===== src/rtl/line_pulse_generator_pkg.sv =====
// Shared types and helpers for the line pulse generator: state encoding,
// default widths and the zero-is-one clamp.
package line_pulse_generator_pkg;

  localparam int unsigned COUNT_W_DEF = 16;
  localparam int unsigned WIDTH_W_DEF = 8;

  typedef enum logic [1:0] {
    ST_IDLE = 2'd0,
    ST_HIGH = 2'd1,
    ST_LOW  = 2'd2
  } state_e;

  // A programmed phase length of zero behaves as a single cycle.
  function automatic logic [31:0] max1(input logic [31:0] v);
    return (v == 32'd0) ? 32'd1 : v;
  endfunction

endpackage


===== src/rtl/line_phase_timer.sv =====
// Loadable down-counter timing one high or low phase; expired_c is high
// while the count sits at zero.
module line_phase_timer #(
  parameter int unsigned WIDTH_W = 8
) (
  input  logic               clk,
  input  logic               rst,
  input  logic               load,
  input  logic [WIDTH_W-1:0] load_val,
  output logic               expired_c
);

  logic [WIDTH_W-1:0] count_q;
  logic [WIDTH_W-1:0] count_d;

  always_comb begin
    count_d = count_q;
    if (load) begin
      count_d = load_val;
    end else if (count_q != '0) begin
      count_d = count_q - WIDTH_W'(1);
    end
  end

  always_ff @(posedge clk or posedge rst) begin
    if (rst) begin
      count_q <= '0;
    end else begin
      count_q <= count_d;
    end
  end

  assign expired_c = (count_q == '0);

endmodule


===== src/rtl/line_pulse_generator.sv =====
// Emits a programmed train of fixed-width pulses on a registered line output,
// with Busy, a one-cycle Done strobe and a count of completed pulses.
module line_pulse_generator
  import line_pulse_generator_pkg::*;
#(
  parameter int unsigned COUNT_W = COUNT_W_DEF,
  parameter int unsigned WIDTH_W = WIDTH_W_DEF
) (
  input  logic               CLK,
  input  logic               Reset,
  input  logic               Start,
  input  logic               Abort,
  input  logic [COUNT_W-1:0] PulseCount,
  input  logic [WIDTH_W-1:0] HighCycles,
  input  logic [WIDTH_W-1:0] LowCycles,
  output logic               LineOut,
  output logic               Busy,
  output logic               Done,
  output logic [COUNT_W-1:0] Sent
);

  state_e             state_q, state_d;
  logic [COUNT_W-1:0] n_q, n_d;
  logic [WIDTH_W-1:0] h_q, h_d;
  logic [WIDTH_W-1:0] l_q, l_d;
  logic [COUNT_W-1:0] sent_q, sent_d;
  logic               line_q, line_d;
  logic               busy_q, busy_d;
  logic               done_q, done_d;
  logic               tmr_load;
  logic [WIDTH_W-1:0] tmr_val;
  logic               tmr_expired;

  line_phase_timer #(
    .WIDTH_W(WIDTH_W)
  ) u_timer (
    .clk      (CLK),
    .rst      (Reset),
    .load     (tmr_load),
    .load_val (tmr_val),
    .expired_c(tmr_expired)
  );

  // Next state, latched parameters and registered output values.
  always_comb begin
    state_d  = state_q;
    n_d      = n_q;
    h_d      = h_q;
    l_d      = l_q;
    sent_d   = sent_q;
    done_d   = 1'b0;
    tmr_load = 1'b0;
    tmr_val  = '0;

    case (state_q)
      ST_IDLE: begin
        if (Start && !Abort) begin
          sent_d = '0;
          if (PulseCount != '0) begin
            n_d      = PulseCount;
            h_d      = WIDTH_W'(max1(32'(HighCycles)));
            l_d      = WIDTH_W'(max1(32'(LowCycles)));
            tmr_load = 1'b1;
            tmr_val  = h_d - WIDTH_W'(1);
            state_d  = ST_HIGH;
          end else begin
            done_d = 1'b1;
          end
        end
      end
      ST_HIGH: begin
        if (Abort) begin
          state_d = ST_IDLE;
        end else if (tmr_expired) begin
          sent_d   = sent_q + COUNT_W'(1);
          tmr_load = 1'b1;
          tmr_val  = l_q - WIDTH_W'(1);
          state_d  = ST_LOW;
        end
      end
      ST_LOW: begin
        if (Abort) begin
          state_d = ST_IDLE;
        end else if (tmr_expired) begin
          // Sent was already bumped on entry to LOW, so compare against N directly.
          if (sent_q == n_q) begin
            done_d  = 1'b1;
            state_d = ST_IDLE;
          end else begin
            tmr_load = 1'b1;
            tmr_val  = h_q - WIDTH_W'(1);
            state_d  = ST_HIGH;
          end
        end
      end
      default: state_d = ST_IDLE;
    endcase

    line_d = (state_d == ST_HIGH);
    busy_d = (state_d != ST_IDLE);
  end

  always_ff @(posedge CLK or posedge Reset) begin
    if (Reset) begin
      state_q <= ST_IDLE;
      n_q     <= '0;
      h_q     <= '0;
      l_q     <= '0;
      sent_q  <= '0;
      line_q  <= 1'b0;
      busy_q  <= 1'b0;
      done_q  <= 1'b0;
    end else begin
      state_q <= state_d;
      n_q     <= n_d;
      h_q     <= h_d;
      l_q     <= l_d;
      sent_q  <= sent_d;
      line_q  <= line_d;
      busy_q  <= busy_d;
      done_q  <= done_d;
    end
  end

  assign LineOut = line_q;
  assign Busy    = busy_q;
  assign Done    = done_q;
  assign Sent    = sent_q;

endmodule


===== config.mk =====
export PLATFORM = ihp-sg13g2
export DESIGN_NAME = line_pulse_generator
export DESIGN_NICKNAME = d
export VERILOG_FILES = /design/src/rtl/line_pulse_generator_pkg.sv /design/src/rtl/line_phase_timer.sv /design/src/rtl/line_pulse_generator.sv
export SDC_FILE = /design/constraint.sdc
export NUM_CORES = 1
export LEC_CHECK = 0
export ABC_AREA = 1
export BUFFER_PORTS_ARGS = -buffer_cell sg13g2_buf_1
export CAP_MARGIN = 5
export CORE_ASPECT_RATIO = 0.7
export CORE_UTILIZATION = 58
export DETAILED_ROUTE_END_ITERATION = 8
export PLACE_DENSITY = 0.89
export SLEW_MARGIN = 20
export SYNTH_ARGS = -nofsm -noshare
export SYNTH_HDL_FRONTEND = slang
export SYNTH_HIERARCHICAL = 1
export SYNTH_SLANG_ARGS = --single-unit

===== constraint.sdc =====
create_clock -name CLK -period 3.3 [get_ports CLK]
set_clock_uncertainty 0.1 [all_clocks]
set_input_delay 0.165 -clock CLK [delete_from_list [all_inputs] [get_ports CLK]]
set_output_delay 0.165 -clock CLK [all_outputs]
set_load 0.1 [all_outputs]

==> results of run 1 <==
-- cell usage in the layout (no fill, tap or decap) --
master,Yosys,routed
nor2_1,42,42
xor2_1,3,3
and3_1,2,2
nor2b_1,10,10
nor2b_2,1,1
inv_1,77,81
nand2b_1,6,6
buf_4,5,1
dlygate4sd3_1,0,30
nor3_1,12,12
dfrbpq_1,60,60
nor2_2,4,4
o21ai_1,46,46
nor4_1,1,1
nand3_1,23,23
xnor2_1,16,16
buf_8,0,16
nor3_2,1,1
nand4_1,10,10
a21oi_1,22,22
nand2_2,4,4
nand2_1,104,104
buf_1,1,75
mux2_1,3,3
-- report_power, final --
part	switching (W)	internal (W)
combinational	0.000299	0.000183
sequential	0.0000804	0.00122
clock	0.000206	0.000368
total	0.000586	0.00177
-- worst register-to-register path, stage delays in order, from the launching register on --
cell and delay, ns:
dfrbpq_1 0.19, nor2_2 0.11, nand4_1 0.19, nor3_2 0.14, nand2_2 0.09, inv_1 0.06
inv_1 0.03, nor2_1 0.09, nand2_1 0.13, inv_1 0.07, o21ai_1 0.11, nand3_1 0.15
inv_1 0.16, nand3_1 0.08, nand2_1 0.06, nor2b_1 0.06
-- layout make-up --
class                      count  area share, %
sequential                    60           39.0
inverter                      77           5.56
timing repair buffer         105           13.7
clock inverter                 4          0.289
clock buffer                  17           5.20
multi-input combinational    310           36.2
-- cell families after synthesis --
| family | after synthesis | synth area share, % |
|---|---|---|
| mux | 3 | 0.880 |
| xor+xnor | 19 | 4.46 |
| flops | 60 | 47.5 |
| compound gates | 68 | 9.97 |
| buf+inv | 85 | 8.36 |
| simple gates | 220 | 28.8 |
-- layer usage --
layer	global-route usage [%]	wire length (microns)	share of wire (%)	vias to the layer above
Metal5	0	38	0.30	-
Metal2	24.2	6350	50	1544
Metal3	14.5	5520	44	133
Metal1	-	-	-	1725
Metal4	0.549	680	5.4	2
-- sequential cells by signal, indices dropped and copies added (netlist names) --
signal	cells
Busy	1
state_q	1
u_timer/count_q	8
l_q	8
Done	1
Sent	16
h_q	8
n_q	16
LineOut	1
-- metrics by stage --
step	cell area, sq um	cells	hold slack, ns	total power [W]	setup slack, ns
floorplan	6190	455	0.164	0.00165	1.55
global placement	6630	522	0.185	0.00174	1.51
detailed placement	6630	522	0.185	0.00176	1.42
CTS	7540	573	0.0114	0.00235	1.38
global route	7540	573	0.0204	0.00247	1.13
finish	7540	573	0.0254	0.00236	1.35
-- cells in the mapped netlist --
master | instances | area [sq um]
nor3_1 | 12 | 109
nand4_1 | 10 | 109
nor3_2 | 1 | 16.3
nor2_1 | 42 | 305
nand2b_1 | 6 | 54.4
nor2_2 | 4 | 43.5
o21ai_1 | 46 | 417
inv_1 | 77 | 419
xnor2_1 | 16 | 232
nor2b_1 | 10 | 90.7
a21oi_1 | 22 | 200
nand2_1 | 104 | 755
mux2_1 | 3 | 54.4
nor2b_2 | 1 | 12.7
and3_1 | 2 | 25.4
xor2_1 | 3 | 43.5
dfrbpq_1 | 60 | 2940
nand2_2 | 4 | 43.5
buf_4 | 5 | 72.6
nand3_1 | 23 | 209
buf_2 | 2 | 18.1
buf_1 | 1 | 7.26
nor4_1 | 1 | 10.9
-- worst min-delay path by stage --
stage | from | to | slack, ns
finish | Start | Done$_DFF_PP0_ | 0.03
global route | Start | Done$_DFF_PP0_ | 0.02
CTS | Start | Done$_DFF_PP0_ | 0.01
detailed placement | h_q[6]$_DFFE_PP0P_ | h_q[6]$_DFFE_PP0P_ | 0.18
global placement | l_q[4]$_DFFE_PP0P_ | l_q[4]$_DFFE_PP0P_ | 0.18
floorplan | HighCycles[2] | h_q[2]$_DFFE_PP0P_ | 0.16
==> summary.txt, run 1 <==
Critical path
  • Largest stage delay, worst path: 0.19 ns
  • WP data arrival: a little over 2 ns
  • Slowest CP cell: dfrbpq_1
  • CP endpoint kind: flip-flop
  • Worst r2r dst: u_timer/count_q[6]$_DFFE_PP0P_
  • Worst R2R Path Depth: 15
  • Most used cell, CP: inv_1
  • Crit Path Class: reg -> reg
  • Startpoint Class: flip-flop
  • Critical path's top delay family: simple AND/OR/NAND/NOR gates
  • Critical Path Start: u_timer/count_q[0]$_DFFE_PP0P_
  • Required time of the critical path: around 3.4 ns
  • Worst path depth: 15
  • CP endpoint: u_timer/count_q[6]$_DFFE_PP0P_
  • Crit-path cells: nor2_2 > nand4_1 > nor3_2 > nand2_2 > inv_1 > inv_1 > nor2_1 > nand2_1 > inv_1 > o21ai_1 > nand3_1 > inv_1 > nand3_1 > nand2_1 > nor2b_1
  • Crit path buffers/inverters: 4
  • Reg2Reg Setup Slack: about 1.4 ns
  • Peak fanout along the critical path: 7
  • Worst R2R Start: u_timer/count_q[0]$_DFFE_PP0P_

Floorplanning
  • Initial Utilization: between 60% and 70%
  • # IOs: 55
  • Core area: a little over 10000 sq um
  • Tap Count: 0
  • Die X: 158 microns
  • Die Y: around 120 microns
  • Die footprint: just under 20000 sq um
  • Rows: 22

Pwr
  • Worst vdd ir: roughly 5700 uV
  • LEAKAGE: 223 nW
  • P per Cell Area: around 310 nW/um^2

Job
  • Max-cap violations: 0

Timing
  • Hold Vio Cnt, Final: 0
  • Crit path time final: about 1.9 ns
  • RSZ-0062 raised after global routing: false
  • Rel. slew slack: around 80%
  • Final Setup Violations: 0
  • Fin crit share: 59.1%
  • TNS Setup: 0 ns
  • Max-fanout violation count: 1
  • Highest Clock Rate: between 500 and 600 MHz
  • Pins Over Slew Limit: 0
  • Slew @ Worst Pin: about 0.44 ns

Detailed routing
  • Pre-antenna DRT Iters: 4
  • Initial drt markers: ~220
  • Post-DR vias/cell: a little under 6
  • Post-route ant nets: 0
  • Final WL: 12600 microns
  • DR DRC count: 0
  • Via count: about 3.4k
  • WL per Instance: 22.0 microns

Clock tree
  • TritonCTS clock tree: built
  • Worst skew pair latency: ~0.33 ns
  • TritonCTS Buffers: 17
  • Clock transition at path regs: ~0.03 ns
  • Root buf cell: buf_4
  • Longest Clk Path Bufs: 2
  • Clk sinks: 60
  • CTS resizes: 0
  • H-tree lvl count: 4
  • Post-CTS Setup Bufs: 0
  • # hold bufs at CTS: 30

Synthesis
  • Flop and latch count out of synthesis: 60
  • Yosys warning count: 4
  • Mean post-synth cell area: 13.6 sq um
  • Synth Instances: between 400 and 500
  • Post-synthesis sequential area ratio: 47.5%
  • Mapped Nets: a little under 500
  • Netlist cell types: 23
  • Mapped cell area: between 6000 and 7000 sq um

Final layout
  • Fill cell count: ~430
  • Nets: between 600 and 700
  • Antenna fix cells: 0
  • Fin util: about three quarters
  • Share of layout cells above drive strength 1: under 10%
  • Register area: roughly 3000 sq um
  • Area grow syn2layout: 21.8%
  • Area of the multi-input gates: 2730 sq um

Placed design
  • DP Wirelength: 9150 microns
  • GP Congestion: just over 0.5
  • Port bufs: 54

Global route
  • Vias in the first global route: approximately 3.4k
  • GRT overflow: 0
  • Largest net degree at the start of global routing: 17
  • GRT Total Usage: approximately a tenth
  • Initial antenna violation count: 0
  • First-pass GRT wire length: roughly 21000 microns

Status
  • Outcome: finished, violations left
  • Failing checks: max-fanout violations

Min path
  • Hold path depth: 5
  • Hold WC Path Type: in -> reg
Power figures use the tool's default switching activity.
==> run 2: changes to the inputs <==
--- a/config.mk
+++ b/config.mk
@@ -9,9 +9,9 @@
 export BUFFER_PORTS_ARGS = -buffer_cell sg13g2_buf_1
 export CAP_MARGIN = 5
 export CORE_ASPECT_RATIO = 0.7
-export CORE_UTILIZATION = 58
+export CORE_UTILIZATION = 52
 export DETAILED_ROUTE_END_ITERATION = 8
-export PLACE_DENSITY = 0.89
+export PLACE_DENSITY = 0.84
 export SLEW_MARGIN = 20
 export SYNTH_ARGS = -nofsm -noshare
 export SYNTH_HDL_FRONTEND = slang
==> constraint.sdc (replaced) <==
create_clock -name CLK -period 1.66 [get_ports CLK]
set_clock_uncertainty 0.1 [all_clocks]
set_input_delay 0.083 -clock CLK [delete_from_list [all_inputs] [get_ports CLK]]
set_output_delay 0.083 -clock CLK [all_outputs]
set_load 0.1 [all_outputs]
==> run 2 against run 1 <==
Against the previous run: the run ends with max-fanout violations, negative setup slack unresolved; register-to-register slack got worse by 1.4 ns; worst hold slack improved by 0.016 ns; power up 110%; cell count up 6.1%; sequential power is 100% higher; largest cell class unchanged.
==> summary.txt, run 2 (synthesis gave the netlist of run 1 again) <==
Global route
  • Vias in the first global route: ~3.4k
  • GRT Total Usage: roughly 9%
  • Initial antenna violation count: 0
  • GRT overflow: 0
  • First-pass GRT wire length: around 21000 microns
  • Largest net degree at the start of global routing: 17

Final layout
  • Design area: 7970 sq um
  • Antenna fix cells: 0
  • Commonest non-fill, non-tap cells in the layout: 99 x nand2_1, 98 x buf_1, 76 x inv_1
  • Nets: 636
  • Fill cell count: roughly 540
  • Fin util: between 70% and 80%
  • Share of layout cells above drive strength 1: ~11%
  • Most common cell after layout, fill and taps aside: nand2_1
  • Area grow syn2layout: 28.8%

Floorplanning
  • Initial Utilization: between 50 and 60%
  • Die X: between 150 and 200 microns
  • Core area: between 10000 and 15000 sq um
  • # IOs: 55
  • Tap Count: 0
  • Die Y: ~130 microns
  • Rows: 23
  • Die footprint: 20900 sq um

Detailed routing
  • WL per Instance: about 22 microns
  • Pre-antenna DRT Iters: 4
  • Via count: around 3.5k
  • Post-route ant nets: 0
  • Post-DR vias/cell: 5.80
  • DR DRC count: 0
  • Initial drt markers: ~210
  • Final WL: between 10000 and 15000 microns

Timing
  • Max-fanout violation count: 1
  • Pins Over Slew Limit: 0
  • Rel. slew slack: 82.0%
  • Slew @ Worst Pin: 0.451 ns
  • Final worst slack: -0.0262 ns
  • Final Setup Violations: 2
  • Final hold slack: 0.0416 ns
  • Crit path time final: 1.69 ns
  • Highest Clock Rate: just under 600 MHz
  • RSZ-0062 raised after global routing: true
  • Hold Vio Cnt, Final: 0
  • Fin crit share: 102%

Clock tree
  • Root buf cell: buf_4
  • Worst skew pair latency: about 0.34 ns
  • Clock transition at path regs: 0.03 ns
  • Clk sinks: 60
  • H-tree lvl count: 4
  • TritonCTS Buffers: 17
  • Longest Clk Path Bufs: 2
  • TritonCTS clock tree: built

Min path
  • Hold WC Path Type: in -> reg

Pwr
  • LEAKAGE: approximately 260 nW
  • Worst vdd ir: between 8000 and 9000 uV
  • P per Cell Area: a little over 600 nW/um^2

Critical path
  • Crit Path Class: reg -> reg
  • Required time of the critical path: between 1.5 and 2 ns
  • CP endpoint kind: flip-flop
  • WP data arrival: roughly 1.8 ns
  • Startpoint Class: flip-flop
  • Peak fanout along the critical path: 4

Placed design
  • Setup Slack @ Placement: -0.0616 ns
  • Cell Area, Placed: 6750 sq um
  • GP Congestion: between 0.5 and 0.6
  • Port bufs: 54
  • DP Wirelength: 9730 microns

Job
  • Max-cap violations: 0

Status
  • Outcome: finished, violations left
  • Failing checks: max-fanout violations, negative setup slack
run 2: changes by cell type in the layout (fill, tap and decap cells not counted), moves of 6 or more:
cell / delta
a21oi_1: -7
a21oi_2: +7
buf_1: +23
buf_2: +6
dfrbpq_1: -9
dfrbpq_2: +9
run 2: worst paths after layout:
path                                           startpoint                   end  slack (ns)  cells past startpoint
max                        u_timer/count_q[2]$_DFFE_PP0P_  Sent[15]$_DFFE_PP0P_       -0.03                     14
min                                         HighCycles[0]    h_q[0]$_DFFE_PP0P_        0.04                      5
max reg2reg                u_timer/count_q[2]$_DFFE_PP0P_  Sent[15]$_DFFE_PP0P_       -0.03                     14
min reg2reg                            h_q[6]$_DFFE_PP0P_    h_q[6]$_DFFE_PP0P_        0.19                      2
max in group asynchronous                           Reset   Sent[5]$_DFFE_PP0P_        0.67                      5
min in group asynchronous                           Reset   Sent[9]$_DFFE_PP0P_        0.35                      3
run 2: final cells by class:
| class | count | area, sq um | area share [%] |
|---|---|---|---|
| multi-input cells | 310 | 2810 | 35.3 |
| clock buffers | 23 | 435 | 5.46 |
| repair buffers | 134 | 1310 | 16.5 |
| flip-flops and latches | 60 | 2960 | 37.1 |
| clock inverters | 4 | 21.8 | 0.273 |
| inverters | 77 | 432 | 5.42 |
run 2: power breakdown:
| part | switching [W] | total (W) | internal, W |
|---|---|---|---|
| combinational | 0.000646 | 0.00106 | 0.000416 |
| clock | 0.000442 | 0.00122 | 0.000774 |
| sequential | 0.000164 | 0.00260 | 0.00243 |
| total | 0.00125 | 0.00487 | 0.00362 |
run 2: through the flow:
stage | instances | setup TNS, ns | power (W)
floorplan | 455 | 0 | 0.00328
global placement | 536 | 0 | 0.00348
detailed placement | 536 | -0.0789 | 0.00352
CTS | 602 | 0 | 0.00479
global route | 608 | -1.52 | 0.00509
finish | 608 | -0.0266 | 0.00487
run 2: repair_timing:
item | 4_1_cts | 5_1_grt
pin swaps | 2 | 13
setup buffers | 6 | 6
resized for setup | 2 | 34
hold buffers | 33 | 0
hold endpoints to repair | 34 | 0
endpoints found under the setup margin | 5 | 32
cloned | 0 | 0
run 2: routing by layer:
layer   GRT usage [%]  share of wire (%)  wire length, microns
Metal3           14.3                 44                  5950
Metal2           21.9                 49                  6740
Metal4          0.262                6.9                   940
Metal5              0                  0                     0
run 2: worst max-delay path: stages (launching register included):
cell and delay (ns):
dfrbpq_1 0.17, inv_1 0.07, nand4_1 0.18, nor3_2 0.13
nand2_2 0.09, inv_2 0.05, inv_2 0.03, nor2_2 0.06
nand2_2 0.07, nand2_2 0.04, nand3_1 0.13, nor2b_2 0.09
buf_2 0.11, nand4_1 0.14, nor2b_2 0.13
==> run 3: changes to the inputs <==
--- a/config.mk
+++ b/config.mk
@@ -12,8 +12,8 @@
 export CORE_UTILIZATION = 52
 export DETAILED_ROUTE_END_ITERATION = 8
 export PLACE_DENSITY = 0.84
+export SETUP_SLACK_MARGIN = 0.2
 export SLEW_MARGIN = 20
 export SYNTH_ARGS = -nofsm -noshare
 export SYNTH_HDL_FRONTEND = slang
-export SYNTH_HIERARCHICAL = 1
 export SYNTH_SLANG_ARGS = --single-unit
==> run 3 against run 2 <==
Against the previous run: the run ends with max-fanout violations unresolved; wire length rose by 0.93%; cell area up 0.64%; setup slack better by 0.19 ns; core utilization is 1.8 points higher; first-iteration DRC count up 34%; synthesized cell count decreased by 12%; maximum frequency up 12%; register-to-register slack improved by 0.19 ns; area after synthesis down 3.4%; critical endpoint is now u_timer.count_q[0]$_DFFE_PP0P_; largest cell class unchanged.
==> summary.txt, run 3 <==
Global route
  • GRT Total Usage: 9.07%
  • GRT overflow: 0
  • Metal3 Track Usage GR: between 10 and 15%
  • Initial antenna violation count: 0
  • Largest net degree at the start of global routing: 17
  • First-pass GRT wire length: 20700 microns
  • Metal2 Track Usage GR: about 22%
  • Metal4 Track Usage GR: 0%
  • Vias in the first global route: roughly 3.3k
  • GRT busiest layer: Metal2

Job
  • Max-cap violations: 0

Status
  • Failing checks: max-fanout violations
  • Outcome: finished, violations left

Timing
  • Slew @ Worst Pin: 0.434 ns
  • TNS Setup: 0 ns
  • Fin crit share: about nine tenths
  • Final hold slack: 0.0591 ns
  • Crit path time final: 1.50 ns
  • Highest Clock Rate: approximately 670 MHz
  • Final Setup Violations: 0
  • Rel. slew slack: between 80 and 90%
  • Max-fanout violation count: 1
  • Pins Over Slew Limit: 0
  • RSZ-0062 raised after global routing: true
  • Hold Vio Cnt, Final: 0

Final layout
  • Commonest non-fill, non-tap cells in the layout: 101 x buf_1, 60 x nand2_1, 51 x dfrbpq_1, 51 x inv_1, 36 x dlygate4sd3_1
  • Share of layout cells above drive strength 1: between 15 and 20%
  • Antenna fix cells: 0
  • Most common cell after layout, fill and taps aside: buf_1
  • Area grow syn2layout: 34.2%
  • Design area: between 8000 and 9000 sq um
  • Nets: 600
  • Post-route insts no fill: between 500 and 600

Placed design
  • GP Congestion: a little over 0.5
  • Placed cells: 474
  • Cell Area, Placed: between 6000 and 7000 sq um
  • Port bufs: 54
  • DP Wirelength: 9420 microns

Clock tree
  • Clock transition at path regs: 0.03 ns
  • TritonCTS clock tree: built
  • Clk sinks: 60
  • Worst skew pair latency: 0.33 ns
  • H-tree lvl count: 4
  • Longest Clk Path Bufs: 2
  • TritonCTS Buffers: 17
  • Root buf cell: buf_4

Synthesis
  • Post-synthesis sequential area ratio: around 49%
  • Flop and latch count out of synthesis: 60
  • Netlist cell types: 27
  • Top-count cell post-synth: nand2_1
  • Yosys warning count: 1
  • Post-synth top area share: roughly half
  • Mapped cell area: around 6000 sq um
  • Mean post-synth cell area: 14.9 sq um
  • Most common flop cell mapped by yosys: dfrbpq_1
  • Post-synth top area cell: dfrbpq_1
  • Synth Instances: 402
  • Synth top area cells: dfrbpq_1 49%, nand2_1 8.4%, o21ai_1 5.0%
  • Synth top cells by count: 69 x nand2_1, 60 x dfrbpq_1, 53 x inv_1, 38 x nor2_1, 33 x o21ai_1
  • Mapped Nets: 438

Floorplanning
  • Die X: 163 microns
  • # IOs: 55
  • Core area: about 11000 sq um
  • Die Y: 125 microns
  • Initial Utilization: 53.9%
  • Rows: 23
  • Die footprint: 20300 sq um
  • Tap Count: 0

Detailed routing
  • Via count: approximately 3.4k
  • WL per Instance: 24.3 microns
  • Post-DR vias/cell: 5.95
  • Pre-antenna DRT Iters: 4
  • Final WL: 13800 microns
  • Post-route ant nets: 0
  • Initial drt markers: between 200 and 300
  • DR DRC count: 0

Critical path
  • Startpoint Class: flip-flop
  • Slowest CP cell: dfrbpq_1
  • Peak fanout along the critical path: 7
  • Required time of the critical path: 1.77 ns
  • Largest stage delay, worst path: 0.24 ns
  • Worst R2R Path Depth: 10
  • Crit Path Class: reg -> reg
  • CP endpoint kind: flip-flop
  • WP data arrival: approximately 1.6 ns
  • Crit-path cells: xor2_1 > nor2_2 > nand3b_1 > nor2_2 > nand2_2 > nand2_2 > nand2_2 > nor2_2 > nand2b_1 > a21oi_2

Pwr
  • P per Cell Area: 574 nW/um^2
  • Pwr Total: 0.00461 W
  • Worst vdd ir: about 8400 uV
  • LEAKAGE: around 260 nW

Min path
  • Hold WC Path Type: in -> reg
  • Hold path depth: 4
## run 3: cell count changes after synthesis, sizes merged, moves of 3 or more
cell | previous run | this run
a21oi | 22 | 29
inv | 77 | 54
mux2 | 3 | 14
nand2 | 108 | 75
nand3 | 23 | 12
nand4 | 10 | 15
nor2 | 46 | 43
nor4 | 1 | 4
o21ai | 46 | 33
## run 3: power breakdown
group / internal [W] / total (W) / switching (W)
logic: 0.000393 / 0.000931 / 0.000538
clock network: 0.000732 / 0.00115 / 0.000423
registers: 0.00237 / 0.00252 / 0.000154
total: 0.00349 / 0.00461 / 0.00111
## run 3: kinds of logic (layout without fill, tap and decap cells)
group | count (synthesis) | count (layout) | share of synthesized area, %
xor+xnor | 18 | 18 | 4.37
flops | 60 | 60 | 49.2
buf+inv | 63 | 227 | 6.31
compound gates | 64 | 64 | 9.86
mux | 14 | 14 | 4.25
simple gates | 183 | 183 | 26.0
## run 3: path summary, 6_finish.rpt
| path | startpoint | endpoint | slack [ns] |
|---|---|---|---|
| max | Sent[4]$_DFFE_PP0P_ | u_timer.count_q[0]$_DFFE_PP0P_ | 0.16 |
| min | Start | Done$_DFF_PP0_ | 0.06 |
| max reg2reg | Sent[4]$_DFFE_PP0P_ | u_timer.count_q[0]$_DFFE_PP0P_ | 0.16 |
| min reg2reg | n_q[11]$_DFFE_PP0P_ | n_q[11]$_DFFE_PP0P_ | 0.20 |
| max in group asynchronous | Reset | Sent[11]$_DFFE_PP0P_ | 0.60 |
| min in group asynchronous | Reset | u_timer.count_q[7]$_DFFE_PP0P_ | 0.35 |
## run 3: layer usage
| layer | wire [microns] | vias up |
|---|---|---|
| Metal1 | - | 1691 |
| Metal4 | 633 | 0 |
| Metal2 | 7030 | 1535 |
| Metal3 | 6100 | 142 |
| Metal5 | 0 | - |
## run 3: critical path: cells and delay by family (launching register included)
kind	cells	cell delay (ns)
AND/OR/NAND/NOR	8	0.82
flip-flops	1	0.24
XOR/XNOR	1	0.13
AO/OA/AOI/OAI	1	0.08
## run 3: timing repair
action                     CTS  global route
hold buffers                36             0
setup endpoints to repair   22            50
hold endpoints to repair    40             0
setup buffers               11            24
pin swaps                    8            27
gates resized for setup      7            36
## run 3: layout make-up
type	instances	area, sq um
flip-flops and latches	60	2960
fillers	477	3080
inverters	54	310
repair buffers	152	1550
multi-input cells	279	2790
clock inverters	4	21.8
clock buffers	17	392
## run 3: through the flow
stage               setup WS [ns]  utilization (%)
finish                      0.159             72.3
global route               0.0861             72.3
CTS                         0.211             69.4
detailed placement         0.0931             59.3
global placement            0.215             59.3
floorplan                  0.0353                -
